===== src/rtl/timer_array_pkg.sv =====
// Register map constants and channel offset helpers for timer_array.
// Latency: n/a (constants and pure functions only).
// Backpressure: n/a.
package timer_array_pkg;

   localparam int OFF_CLOCK   = 0;
   localparam int OFF_PRE     = 1;
   localparam int OFF_FLAGS   = 2;
   localparam int OFF_IE      = 3;
   localparam int OFF_ARE     = 4;
   localparam int OFF_CH_BASE = 8;

   // Each channel occupies two consecutive words: CNT then RLD.
   function automatic int ch_cnt_off(input int i);
      return OFF_CH_BASE + 2 * i;
   endfunction

   function automatic int ch_rld_off(input int i);
      return OFF_CH_BASE + 2 * i + 1;
   endfunction

endpackage


===== src/rtl/timer_array_if.sv =====
// CPU data-bus view of the timer peripheral: word address, write data, strobes, read data, irq.
// Latency: reads are combinational, writes take effect on the next rising clk edge.
// Backpressure: none; the slave accepts every access in the cycle it is presented.
interface timer_array_if #(
   parameter int WIDTH = 32
);
   logic [WIDTH-1:0] addr;
   logic [WIDTH-1:0] din;
   logic             wen;
   logic             cs;
   logic [WIDTH-1:0] dout;
   logic             irq;

   modport master (output addr, output din, output wen, output cs, input dout, input irq);
   modport slave  (input addr, input din, input wen, input cs, output dout, output irq);
endinterface


===== src/rtl/timer_channel.sv =====
// One down-counter channel: CNT/RLD registers, countdown, optional auto-reload, expiry pulse.
// Latency: CNT updates on the clk edge after a tick or write; o_expire is combinational in the tick cycle.
// Backpressure: none; a CNT write always beats a same-cycle tick.
// Ports: clk/reset; i_tick prescaler tick; i_wr_cnt/i_wr_rld write strobes with i_din;
//        i_are auto-reload enable; o_cnt/o_rld register values; o_expire one-cycle expiry pulse.
module timer_channel #(
   parameter int WIDTH = 32
) (
   input  logic             clk,
   input  logic             reset,
   input  logic             i_tick,
   input  logic             i_wr_cnt,
   input  logic             i_wr_rld,
   input  logic [WIDTH-1:0] i_din,
   input  logic             i_are,
   output logic [WIDTH-1:0] o_cnt,
   output logic [WIDTH-1:0] o_rld,
   output logic             o_expire
);
   logic [WIDTH-1:0] r_cnt;
   logic [WIDTH-1:0] r_rld;
   logic             w_at_one;

   assign w_at_one = (r_cnt == WIDTH'(1));
   // A software load in the same cycle suppresses the expiry.
   assign o_expire = i_tick & w_at_one & ~i_wr_cnt;
   assign o_cnt    = r_cnt;
   assign o_rld    = r_rld;

   always_ff @(posedge clk or posedge reset) begin
      if (reset) begin
         r_cnt <= '0;
         r_rld <= '0;
      end else begin
         if (i_wr_rld)
            r_rld <= i_din;
         if (i_wr_cnt)
            r_cnt <= i_din;
         else if (o_expire)
            r_cnt <= i_are ? r_rld : '0;
         else if (i_tick && (r_cnt > WIDTH'(1)))
            r_cnt <= r_cnt - WIDTH'(1);
         // CNT==0 holds: the channel never underflows.
      end
   end
endmodule


===== src/rtl/timer_array.sv =====
// Memory-mapped timer: shared prescaler, free-running CLOCK, NCH down-counter channels, OR-ed irq.
// Latency: combinational reads; writes and tick effects land on the next clk edge; irq follows FLAGS directly.
// Backpressure: none; every bus access completes in its own cycle.
// Ports: clk; reset (async, active-high); bus (slave modport: addr, din, wen, cs in; dout, irq out).
module timer_array
   import timer_array_pkg::*;
#(
   parameter int WIDTH     = 32,
   parameter int NCH       = 4,
   parameter int ADDR_BITS = 6
) (
   input  logic          clk,
   input  logic          reset,
   timer_array_if.slave  bus
);
   logic [WIDTH-1:0]     r_clock;
   logic [WIDTH-1:0]     r_pre;
   logic [WIDTH-1:0]     r_precnt;
   logic [NCH-1:0]       r_flags;
   logic [NCH-1:0]       r_ie;
   logic [NCH-1:0]       r_are;

   logic [ADDR_BITS-1:0] w_off;
   logic                 w_wr;
   logic                 w_wr_clock;
   logic                 w_wr_pre;
   logic                 w_wr_flags;
   logic                 w_wr_ie;
   logic                 w_wr_are;
   logic                 w_pre_en;
   logic                 w_tick;
   logic [NCH-1:0]       w_expire;
   logic [NCH-1:0]       w_clr;
   logic [WIDTH-1:0]     w_cnt [NCH];
   logic [WIDTH-1:0]     w_rld [NCH];
   logic [WIDTH-1:0]     w_dout;
   logic                 w_unused_addr;

   assign w_off         = bus.addr[ADDR_BITS-1:0];
   assign w_unused_addr = ^bus.addr[WIDTH-1:ADDR_BITS];
   assign w_wr          = bus.cs & bus.wen;
   assign w_wr_clock    = w_wr & (w_off == ADDR_BITS'(OFF_CLOCK));
   assign w_wr_pre      = w_wr & (w_off == ADDR_BITS'(OFF_PRE));
   assign w_wr_flags    = w_wr & (w_off == ADDR_BITS'(OFF_FLAGS));
   assign w_wr_ie       = w_wr & (w_off == ADDR_BITS'(OFF_IE));
   assign w_wr_are      = w_wr & (w_off == ADDR_BITS'(OFF_ARE));

   // PRE=0 disables the prescaler entirely, freezing every counter.
   assign w_pre_en = |r_pre;
   assign w_tick   = w_pre_en & (r_precnt == r_pre);
   assign w_clr    = w_wr_flags ? bus.din[NCH-1:0] : '0;

   always_ff @(posedge clk or posedge reset) begin
      if (reset) begin
         r_clock  <= '0;
         r_pre    <= '0;
         r_precnt <= '0;
         r_flags  <= '0;
         r_ie     <= '0;
         r_are    <= '0;
      end else begin
         if (w_wr_pre) begin
            r_pre    <= bus.din;
            r_precnt <= '0;
         end else if (w_tick) begin
            r_precnt <= '0;
         end else if (w_pre_en) begin
            r_precnt <= r_precnt + WIDTH'(1);
         end

         if (w_wr_clock)
            r_clock <= bus.din;
         else if (w_tick)
            r_clock <= r_clock + WIDTH'(1);

         if (w_wr_ie)
            r_ie <= bus.din[NCH-1:0];
         if (w_wr_are)
            r_are <= bus.din[NCH-1:0];

         // Set after clear so a same-cycle expiry is never lost.
         r_flags <= (r_flags & ~w_clr) | w_expire;
      end
   end

   for (genvar g = 0; g < NCH; g++) begin : g_ch
      timer_channel #(.WIDTH(WIDTH)) u_ch (
         .clk      (clk),
         .reset    (reset),
         .i_tick   (w_tick),
         .i_wr_cnt (w_wr & (w_off == ADDR_BITS'(ch_cnt_off(g)))),
         .i_wr_rld (w_wr & (w_off == ADDR_BITS'(ch_rld_off(g)))),
         .i_din    (bus.din),
         .i_are    (r_are[g]),
         .o_cnt    (w_cnt[g]),
         .o_rld    (w_rld[g]),
         .o_expire (w_expire[g])
      );
   end

   always_comb begin
      w_dout = '0;
      if (bus.cs) begin
         if (w_off == ADDR_BITS'(OFF_CLOCK))      w_dout = r_clock;
         else if (w_off == ADDR_BITS'(OFF_PRE))   w_dout = r_pre;
         else if (w_off == ADDR_BITS'(OFF_FLAGS)) w_dout = WIDTH'(r_flags);
         else if (w_off == ADDR_BITS'(OFF_IE))    w_dout = WIDTH'(r_ie);
         else if (w_off == ADDR_BITS'(OFF_ARE))   w_dout = WIDTH'(r_are);
         for (int i = 0; i < NCH; i++) begin
            if (w_off == ADDR_BITS'(ch_cnt_off(i))) w_dout = w_cnt[i];
            if (w_off == ADDR_BITS'(ch_rld_off(i))) w_dout = w_rld[i];
         end
      end
   end

   assign bus.dout = w_dout;
   assign bus.irq  = |(r_flags & r_ie);
endmodule


===== src/flat_wrapper.sv =====
// flat-port wrapper written by rule: the top's interface ports become plain ports
module timer_array_flat import timer_array_pkg::*;
#(
   parameter int WIDTH     = 32,
   parameter int NCH       = 4,
   parameter int ADDR_BITS = 6
)
  (clk, reset, bus_addr, bus_din, bus_wen, bus_cs, bus_dout, bus_irq);
  timer_array_if #(.WIDTH(WIDTH)) bus_i ();
  input  logic clk;
  input  logic reset;
  input wire logic [$bits(bus_i.addr)-1:0] bus_addr;
  input wire logic [$bits(bus_i.din)-1:0] bus_din;
  input wire logic [$bits(bus_i.wen)-1:0] bus_wen;
  input wire logic [$bits(bus_i.cs)-1:0] bus_cs;
  output wire logic [$bits(bus_i.dout)-1:0] bus_dout;
  output wire logic [$bits(bus_i.irq)-1:0] bus_irq;
  assign bus_i.addr = bus_addr;
  assign bus_i.din = bus_din;
  assign bus_i.wen = bus_wen;
  assign bus_i.cs = bus_cs;
  assign bus_dout = bus_i.dout;
  assign bus_irq = bus_i.irq;
  timer_array #(.WIDTH(WIDTH), .NCH(NCH), .ADDR_BITS(ADDR_BITS)) u_core (.clk(clk), .reset(reset), .bus(bus_i));
endmodule

===== config.mk =====
export PLATFORM = ihp-sg13g2
export DESIGN_NAME = timer_array_flat
export DESIGN_NICKNAME = d
export VERILOG_FILES = /design/src/rtl/timer_array_pkg.sv /design/src/rtl/timer_array_if.sv /design/src/rtl/timer_channel.sv /design/src/rtl/timer_array.sv /design/src/flat_wrapper.sv
export SDC_FILE = /design/constraint.sdc
export NUM_CORES = 1
export LEC_CHECK = 0
export ABC_AREA = 0
export BUFFER_PORTS_ARGS = -buffer_cell sg13g2_buf_2
export CAP_MARGIN = 20
export CELL_PAD_IN_SITES_DETAIL_PLACEMENT = 2
export CELL_PAD_IN_SITES_GLOBAL_PLACEMENT = 2
export CORE_UTILIZATION = 38
export CTS_CLUSTER_DIAMETER = 80
export CTS_CLUSTER_SIZE = 5
export DETAILED_ROUTE_END_ITERATION = 8
export PLACE_DENSITY = 0.87
export SETUP_SLACK_MARGIN = 0.1
export SYNTH_ARGS = -nofsm -noshare
export SYNTH_HDL_FRONTEND = slang
export SYNTH_SLANG_ARGS = --single-unit
export TNS_END_PERCENT = 20

===== constraint.sdc =====
create_clock -name clk -period 8.55 [get_ports clk]
set_input_delay 1.71 -clock clk [delete_from_list [all_inputs] [get_ports clk]]
set_output_delay 1.71 -clock clk [all_outputs]
set_load 0.05 [all_outputs]

==> results of run 1 <==
-- per-stage QoR --
step | hold slack [ns] | setup WS (ns) | util, %
after detailed placement | 0.314 | 2.79 | 37.0
final | 0.324 | 2.67 | 41.0
after global routing | 0.346 | 2.54 | 41.0
after global placement | 0.301 | 2.86 | 37.0
after floorplan | 0.272 | 0.505 | -
after CTS | 0.322 | 2.75 | 41.0
-- cell families after synthesis --
logic type | Yosys count | share of synthesized area, %
DFF | 364 | 42.5
xor gates and xnor gates | 93 | 3.22
and+or+nand+nor | 907 | 20.6
muxes | 179 | 7.74
AOI/OAI and AO/OA | 608 | 14.9
buffers and inverters | 506 | 11.0
-- routing by layer --
metal | track usage [%] | share of wire, % | vias to the layer above
Metal2 | 32.0 | 47 | 11300
Metal5 | 0 | 0.36 | -
Metal3 | 21.3 | 44 | 1400
Metal1 | - | - | 9581
Metal4 | 1.69 | 8.9 | 58
-- synth_stat cells, drive strengths merged --
cell / count
o21ai: 194
dfrbpq: 364
xor2: 53
a21o: 45
nor4: 81
a221oi: 39
nor3: 70
nor2: 124
a22oi: 200
and3: 19
xnor2: 40
nor2b: 32
or4: 9
inv: 66
nand2: 223
a21oi: 130
or2: 20
nand3: 99
and2: 89
mux2: 179
nand3b: 10
buf: 440
or3: 11
nand4: 82
nand2b: 22
and4: 16
-- worst max-delay path, stage by stage --
cell	delay, ns
buf_2	0.07
nor2_1	0.13
nand3_1	0.28
nor2_1	0.41
buf_1	0.29
buf_1	0.34
buf_1	0.30
a22oi_1	0.16
nand4_1	0.19
and2_1	0.14
buf_2	0.14
-- report_power, final --
group | switching [uW] | internal, uW
sequential | 289 | 2670
combinational | 543 | 319
clock | 707 | 1650
total | 1540 | 4640
-- worst paths after layout --
check | startpoint | end | slack (ns) | cells after the start
max in group asynchronous | reset | u_core.r_precnt[7] | 4.74 | 9
setup reg to reg | u_core.g_ch[1].u_ch.o_cnt[1] | u_core.g_ch[1].u_ch.o_cnt[0] | 5.06 | 10
hold reg to reg | u_core.g_ch[3].u_ch.o_rld[21] | u_core.g_ch[3].u_ch.o_cnt[21] | 0.32 | 2
setup / recovery | bus_addr[4] | bus_dout[17] | 2.67 | 11
hold / removal | u_core.g_ch[3].u_ch.o_rld[21] | u_core.g_ch[3].u_ch.o_cnt[21] | 0.32 | 2
min in group asynchronous | reset | u_core.g_ch[1].u_ch.o_cnt[23] | 1.83 | 2
-- flip-flops by register name (all words and copies together) (netlist names) --
name and cells:
u_core.r_ie 4, u_core.g_ch.u_ch.o_rld 128, u_core.g_ch.u_ch.o_cnt 128, u_core.r_pre 32, u_core.r_precnt 32, u_core.r_are 4, u_core.r_flags 4, u_core.r_clock 32
-- cell type report --
class	count	area [um2]	area share, %
Clock buffer	98	4420	9.88
Clock inverter	2	12.7	0.0284
Inverter	66	359	0.803
Multi-Input combinational cell	1787	19500	43.6
Sequential cell	364	17800	39.8
Timing Repair Buffer	342	2620	5.85
==> summary.md, run 1 <==
| Metric | Value |
|---|---|
| Commonest non-fill, non-tap cells in the layout | `dfrbpq_1, buf_1, nand2_1, a22oi_1, o21ai_1` |
| Max Fclk | `170 MHz` |
| Yosys cell types | `33` |
| Number of remaining DRC errors | `0` |
| Final Wtd Congestion | `about 0.54` |
| Initial antenna violation count | `1` |
| VDD IR-drop max | `2480 uV` |
| Final Hold Fails | `0` |
| DP HPWL | `around 110000 um` |
| Routed wl Metal3 | `63400 um` |
| Syn. warnings | `1` |
| Routed vias | `22400` |
| Final Slew Violations | `0` |
| Port Buf Inserts | `74` |
| Clk sinks | `364` |
| Syn Area/Cell | `about 16 um2` |
| Slew headroom | `60.2%` |
| Pleak | `4.26 uW` |
| CP Capture Type | `primary output` |
| H-tree levels | `4` |
| Top cells by area in the synthesized netlist | `dfrbpq_1, mux2_1, a22oi_1, o21ai_1, nand2_1` |
| # fillers | `6989` |
| Metal4 WL | `12700 um` |
| Starting Density | `38.5%` |
| Post-CTS Hold Fix Bufs | `0` |
| Die Y | `367 um` |
| Rows | `87` |
| Drt wl/cell | `53.9 um` |
| Slew @ Worst Pin | `between 0.9 and 1 ns` |
| Placed insts | `2559` |
| Final Power | `6180 uW` |
| Total Routing Usage GR | `a little over an eighth` |
| Clk pin slew, worst setup/hold paths | `about 0.02 ns` |
| Status | `complete, but fails checks` |
| Synthesized instance count | `about 2700` |
| RSZ-0062 raised after global routing | `false` |
| WL Metal2 | `around 67000 um` |
| Root buffer cell | `buf_16` |
| Area Overhead vs Synth | `6.61%` |
| Pins over their fanout limit | `1` |
| Postcts setup bufs | `0` |
| Pin count of the biggest net entering global routing | `17` |
| Die footprint | `0.135 mm2` |
| Core area | `0.109 mm2` |
| Cell area after synthesis | `0.0420 mm2` |
| MaxCap Viol Count | `0` |
| Iter 0 DRT Violations | `2157` |
| Number of global-route vias before repair | `22100` |
| Setup CP Type | `input pin to primary output` |
| Avg Vias per Cell | `8.41` |
| Final Cycle Share | `68.8%` |
| Finished Layout Cells | `2659` |
| Placed Instance Area | `just over 0.04 mm2` |
| Skew final | `~0.015 ns` |
| Tap Count | `0` |
| Worst-path fanout max | `8` |
| CTS tree | `built` |
| Cell taking the most area after synthesis | `dfrbpq_1` |
| Share of layout cells above drive strength 1 | `roughly 8.4%` |
| GR Overflow Total | `0` |
| Total Neg Setup Slack | `0 ns` |
| N_diodes | `0` |
| Nets | `2720` |
| Worst path arrival time | `4.17 ns` |
| Crit start category | `input pin` |
| Worst min path class | `flip-flop to flip-flop` |
| Commonest non-fill, non-tap cell in the layout | `dfrbpq_1` |
| TritonCTS Buffers | `between 90 and 100` |
| Die width | `roughly 370 um` |
| First-pass DRT Iterations | `5` |
| Power Density | `138 mW/mm2` |
| Endpoints failing setup | `0` |
| Design area | `0.0448 mm2` |
| Register area share after synthesis | `42.5%` |
| IO Pins | `101` |
| Final Critical Period | `5.88 ns` |
| Clk Latency, worst-skew pair | `about 0.34 ns` |
| Post-Route WL | `between 100000 and 150000 um` |
| First-pass GRT wire length | `just over 200000 um` |
| Routed Antenna Nets | `0` |
| CTS max path bufs | `3` |
| Post-CTS Resized | `0` |
| Top-area cell type share of the netlist area | `a little over two fifths` |
| Failing checks | `fanout limit` |
| Seq cells post-synth | `364` |
| Syn nets | `2725` |
| Worst Path Required | `6.84 ns` |
Power figures use the tool's default switching activity.
==> inputs of run 2 (changes only) <==
Settings changed: CORE_UTILIZATION 38 to 42, PLACE_DENSITY 0.87 to 0.91.
Clock period 8.55 ns to 6.15 ns, I/O delays scaled along.
==> summary.md, run 2 (synthesized netlist as in run 1, its figures left out) <==
| Metric | Value |
|---|---|
| Status | `complete, but fails checks` |
| Failing checks | `fanout limit` |
| # fillers | `6162` |
| TritonCTS Buffers | `91` |
| Port Buf Inserts | `74` |
| First-pass DRT Iterations | `5` |
| Worst path arrival time | `3.71 ns` |
| Area Overhead vs Synth | `6.75%` |
| Metal4 WL | `15700 um` |
| Crit path largest cell delay | `0.37 ns` |
| Finished Layout Cells | `2669` |
| Placed Instance Area | `0.0404 mm2` |
| Iter 0 DRT Violations | `2481` |
| Core area | `0.0991 mm2` |
| Clk pin slew, worst setup/hold paths | `0.02 ns` |
| GR Overflow Total | `0` |
| DP HPWL | `approximately 110000 um` |
| Postcts setup bufs | `0` |
| Die width | `351 um` |
| Design area | `0.0448 mm2` |
| Clk Latency, worst-skew pair | `0.34 ns` |
| Endpoints failing setup | `0` |
| Routed Antenna Nets | `0` |
| Die Y | `351 um` |
| Placed insts | `~2600` |
| Skew final | `0.0190 ns` |
| VDD IR-drop max | `between 4000 and 5000 uV` |
| CTS max path bufs | `3` |
| CP Capture Type | `primary output` |
| Root buffer cell | `buf_16` |
| Worst-path fanout max | `8` |
| Crit path cell chain | `buf_2 > nor3_1 > nand2_1 > nor2_1 > buf_1 > buf_1 > buf_1 > a22oi_1 > and2_1 > nand4_1 > and2_1 > buf_2` |
| First-pass GRT wire length | `~210000 um` |
| Buf/Inv on CP | `5` |
| Final Wtd Congestion | `0.550` |
| CP most frequent cell | `buf_1` |
| Rows | `83` |
| Commonest non-fill, non-tap cells in the layout | `dfrbpq_1, buf_1, nand2_1, a22oi_1, o21ai_1` |
| CTS tree | `built` |
| Initial antenna violation count | `1` |
| RSZ-0062 raised after global routing | `false` |
| Routed wl Metal3 | `64100 um` |
| Total Neg Setup Slack | `0 ns` |
| Post-Route WL | `151000 um` |
| Final Cycle Share | `about 80%` |
| Crit-path slowest cell | `nor2_1` |
| Max Fclk | `202 MHz` |
| WL Metal2 | `69900 um` |
| Pin count of the biggest net entering global routing | `17` |
| Worst Path Required | `4.92 ns` |
| Nets | `2729` |
| Number of remaining DRC errors | `0` |
| IO Pins | `101` |
| Tap Count | `0` |
| Total Routing Usage GR | `approximately 16%` |
| Post-CTS Hold Fix Bufs | `0` |
| H-tree levels | `4` |
| Delay-heaviest family, CP | `simple AND/OR/NAND/NOR gates` |
| Die footprint | `0.123 mm2` |
| Worst min path class | `flip-flop to flip-flop` |
| Drt wl/cell | `56.6 um` |
| Post-CTS Resized | `0` |
| Setup CP Type | `input pin to primary output` |
| Number of global-route vias before repair | `22800` |
| N_diodes | `0` |
| Pleak | `3.65 uW` |
| Slew @ Worst Pin | `1.27 ns` |
| Starting Density | `a little over two fifths` |
| Final Slew Violations | `0` |
| Power Density | `about 190 mW/mm2` |
| MaxCap Viol Count | `0` |
| Share of layout cells above drive strength 1 | `8.43%` |
| Crit start category | `input pin` |
| Worst hold slack | `0.337 ns` |
| Final Hold Fails | `0` |
| Clk sinks | `~360` |
| Pins over their fanout limit | `1` |
| Avg Vias per Cell | `8.71` |
| Commonest non-fill, non-tap cell in the layout | `dfrbpq_1` |
| Slew headroom | `between 40 and 50%` |
| Routed vias | `23300` |
| Final Critical Period | `4.94 ns` |
[run 2: metal layers]
metal,part of all wire (%),GRT usage [%]
Metal2,46,37.3
Metal3,42,23.8
Metal4,10,2.34
Metal5,0.81,0.165
[run 2: final timing paths]
path,start,endpoint,slack (ns),cells after the start
max,bus_addr[0],bus_dout[8],1.21,12
min,u_core.g_ch[3].u_ch.o_rld[0],u_core.g_ch[3].u_ch.o_rld[0],0.34,1
max reg2reg,u_core.r_pre[20],u_core.g_ch[0].u_ch.o_cnt[1],2.75,8
min reg2reg,u_core.g_ch[3].u_ch.o_rld[0],u_core.g_ch[3].u_ch.o_rld[0],0.34,1
max in group asynchronous,reset,u_core.r_clock[10],3.37,8
min in group asynchronous,reset,u_core.r_clock[30],1.16,2
[run 2: layout make-up]
class | instances | area (um2) | share of cell area [%]
multi-input combinational | 1787 | 19500 | 43.5
sequential | 364 | 17800 | 39.8
clock buffer | 97 | 4400 | 9.82
timing repair buffer | 351 | 2680 | 5.99
inverter | 66 | 361 | 0.806
clock inverter | 4 | 25.4 | 0.0567
[run 2: report_power, final]
| part | internal (uW) | total (uW) | switching (uW) |
|---|---|---|---|
| clock | 2290 | 3300 | 1010 |
| sequential | 3710 | 4140 | 429 |
| combinational | 445 | 1220 | 777 |
[run 2: metrics by stage]
step                      utilization (%)  total power (uW)  worst slack [ns]
after floorplan                         -              4950              1.62
after detailed placement             40.8              5220              1.47
final                                45.2              8660              1.21
after CTS                            45.2              8550              1.36
after global placement               40.8              5110              1.54
after global routing                 45.2              8820              1.21
[run 2: worst register-to-register path: stages, from the launching register on]
cell	delay, ns
dfrbpq_1	0.30
xor2_1	0.18
nor4_2	0.29
nand4_1	0.47
nor4_1	1.11
buf_1	0.37
buf_1	0.25
a21oi_1	0.14
o21ai_1	0.16
==> inputs of run 3 (changes only) <==
Clock period 6.15 ns to 5.2 ns, I/O delays scaled along.
==> summary.md, run 3 (synthesized netlist as in run 1, its figures left out) <==
| Metric | Value |
|---|---|
| MaxCap Viol Count | `0` |
| Commonest non-fill, non-tap cell in the layout | `dfrbpq_1` |
| Nets | `2729` |
| WL Metal2 | `68900 um` |
| Crit path cell chain | `buf_2 > nor2_1 > nand3_1 > nor2_1 > buf_1 > buf_1 > a22oi_1 > nand4_1 > o21ai_1 > inv_1 > buf_2` |
| Postcts setup bufs | `0` |
| RSZ-0062 raised after global routing | `false` |
| TritonCTS Buffers | `90` |
| Final Cycle Share | `84.5%` |
| Pins over their fanout limit | `1` |
| Area Overhead vs Synth | `6.75%` |
| H-tree levels | `4` |
| Psw | `~2600 uW` |
| Die width | `351 um` |
| Post-CTS Resized | `0` |
| Setup CP Type | `input pin to primary output` |
| Die footprint | `0.123 mm2` |
| IO Pins | `101` |
| CTS tree | `built` |
| Routed Antenna Nets | `0` |
| R2r startpoint | `u_core.r_precnt[20]` |
| Routed vias | `23000` |
| Max Fclk | `228 MHz` |
| Port Buf Inserts | `between 70 and 80` |
| Share of layout cells above drive strength 1 | `8.51%` |
| Total Neg Setup Slack | `0 ns` |
| Comb pwr share | `between 10 and 15%` |
| Placed insts | `about 2600` |
| Final Hold Fails | `0` |
| R2R depth | `10` |
| Delay-heaviest family, CP | `simple AND/OR/NAND/NOR gates` |
| Worst-path fanout max | `8` |
| Worst Path Required | `4.16 ns` |
| Core area | `0.0991 mm2` |
| Crit path largest cell delay | `0.52 ns` |
| Power Density | `around 230 mW/mm2` |
| Clock group share of total power | `38.0%` |
| Pin count of the biggest net entering global routing | `17` |
| Post-CTS Hold Fix Bufs | `0` |
| Root buffer cell | `buf_16` |
| Failing checks | `fanout limit` |
| Final Wtd Congestion | `0.551` |
| First-pass DRT Iterations | `5` |
| Die Y | `351 um` |
| VDD IR-drop max | `between 4000 and 5000 uV` |
| Crit start category | `input pin` |
| Tap Count | `0` |
| Worst Hold Path EP | `u_core.g_ch[2].u_ch.o_cnt[10]` |
| Status | `complete, but fails checks` |
| Slew headroom | `between 50% and 60%` |
| Metal2 Usage GRT | `between 30% and 40%` |
| Final Slew Violations | `0` |
| CP Capture Type | `primary output` |
| Placed Instance Area | `0.0404 mm2` |
| Number of remaining DRC errors | `0` |
| Worst min path class | `flip-flop to flip-flop` |
| Int Pwr | `7610 uW` |
| Metal4 WL | `15600 um` |
| Worst path arrival time | `3.35 ns` |
| Hold Path Origin | `u_core.g_ch[2].u_ch.o_rld[10]` |
| Starting Density | `42.4%` |
| Commonest non-fill, non-tap cells in the layout | `dfrbpq_1, buf_1, nand2_1, a22oi_1, o21ai_1` |
| First-pass GRT wire length | `212000 um` |
| Slew @ Worst Pin | `1.08 ns` |
| Finished Layout Cells | `2667` |
| Utilization after layout | `45.2%` |
| Design area | `0.0448 mm2` |
| Reg2reg setup slack | `1.93 ns` |
| Grt Metal4 use | `2.52%` |
| Routed wl Metal3 | `63700 um` |
| Pleak | `3.63 uW` |
| Hold Path Cell Cnt | `2` |
| Initial antenna violation count | `0` |
| Skew final | `0.0473 ns` |
| Sequential share of power | `47.7%` |
| Avg Vias per Cell | `8.64` |
| GRT busiest layer | `Metal2` |
| Clk Latency, worst-skew pair | `0.37 ns` |
| Drt wl/cell | `56.0 um` |
| Clk pin slew, worst setup/hold paths | `approximately 0.020 ns` |
| Endpoints failing setup | `0` |
| Sw frac | `25.6%` |
| CTS max path bufs | `3` |
| DP HPWL | `roughly 100000 um` |
| Final Critical Period | `4.39 ns` |
| Buf/Inv on CP | `5` |
| Reg2Reg Capture Point | `u_core.g_ch[3].u_ch.o_cnt[20]` |
| Crit-path slowest cell | `nor2_1` |
| Iter 0 DRT Violations | `between 2000 and 3000` |
| Post-Route WL | `149000 um` |
| Worst hold slack | `0.334 ns` |
| Number of global-route vias before repair | `approximately 23000` |
| N_diodes | `0` |
| GR Overflow Total | `0` |
| Clk sinks | `364` |
| Total Routing Usage GR | `15.6%` |
| Metal3 Track Usage GR | `23.6%` |
| Rows | `83` |
-- run 3: cell types whose count changed in the layout (fill, tap and decap cells not counted) --
cell	delta
inv_1	-1
buf_2	+3
buf_4	+1
inv_2	-2
buf_1	-3
-- run 3: through the flow --
| step | worst slack, ns | total power [uW] |
|---|---|---|
| 2_1_floorplan | 0.862 | 5850 |
| 3_3_place_gp | 1.05 | 6050 |
| 3_5_place_dp | 1.00 | 6170 |
| 4_1_cts | 0.966 | 10100 |
| 5_1_grt | 0.757 | 10400 |
| 6_report | 0.806 | 10200 |
-- run 3: layout make-up --
type | count | area (um2)
fillers | 6261 | 54300
inverters | 66 | 361
multi-input cells | 1787 | 19500
repair buffers | 352 | 2700
clock buffers | 97 | 4400
flip-flops and latches | 364 | 17800
clock inverters | 1 | 5.44
-- run 3: worst max-delay path by stage --
stage           startpoint                      endpoint  slack, ns  cells after the start
2_1_floorplan        reset  u_core.g_ch[0].u_ch.o_cnt[0]       0.86                      1
3_3_place_gp   bus_addr[3]                  bus_dout[10]       1.05                     11
3_5_place_dp   bus_addr[3]                  bus_dout[10]       1.00                     11
4_1_cts        bus_addr[3]                  bus_dout[10]       0.97                     11
5_1_grt        bus_addr[0]                  bus_dout[14]       0.76                     11
6_report       bus_addr[4]                   bus_dout[1]       0.81                     11
-- run 3: power by group through the flow --
stage	clock network, uW	logic [uW]	registers (uW)
3_3_place_gp	0	1220	4830
4_1_cts	3850	1400	4860
6_report	3890	1460	4880
3_5_place_dp	0	1320	4860
2_1_floorplan	0	1330	4520
5_1_grt	3970	1540	4920
-- run 3: layer usage --
metal,vias to the layer above,part of all wire [%]
Metal1,9616,-
Metal2,11700,46
Metal3,1674,43
Metal4,69,10
Metal5,-,0.70
-- run 3: worst register-to-register path, stage by stage (launching register included) --
cell and delay (ns):
dfrbpq_1 0.27, xor2_1 0.22, nor4_2 0.29, nand4_1 0.48, nor4_2 0.64, buf_1 0.29, buf_1 0.28, buf_1 0.24
nand4_1 0.20, a22oi_1 0.12, o21ai_1 0.11
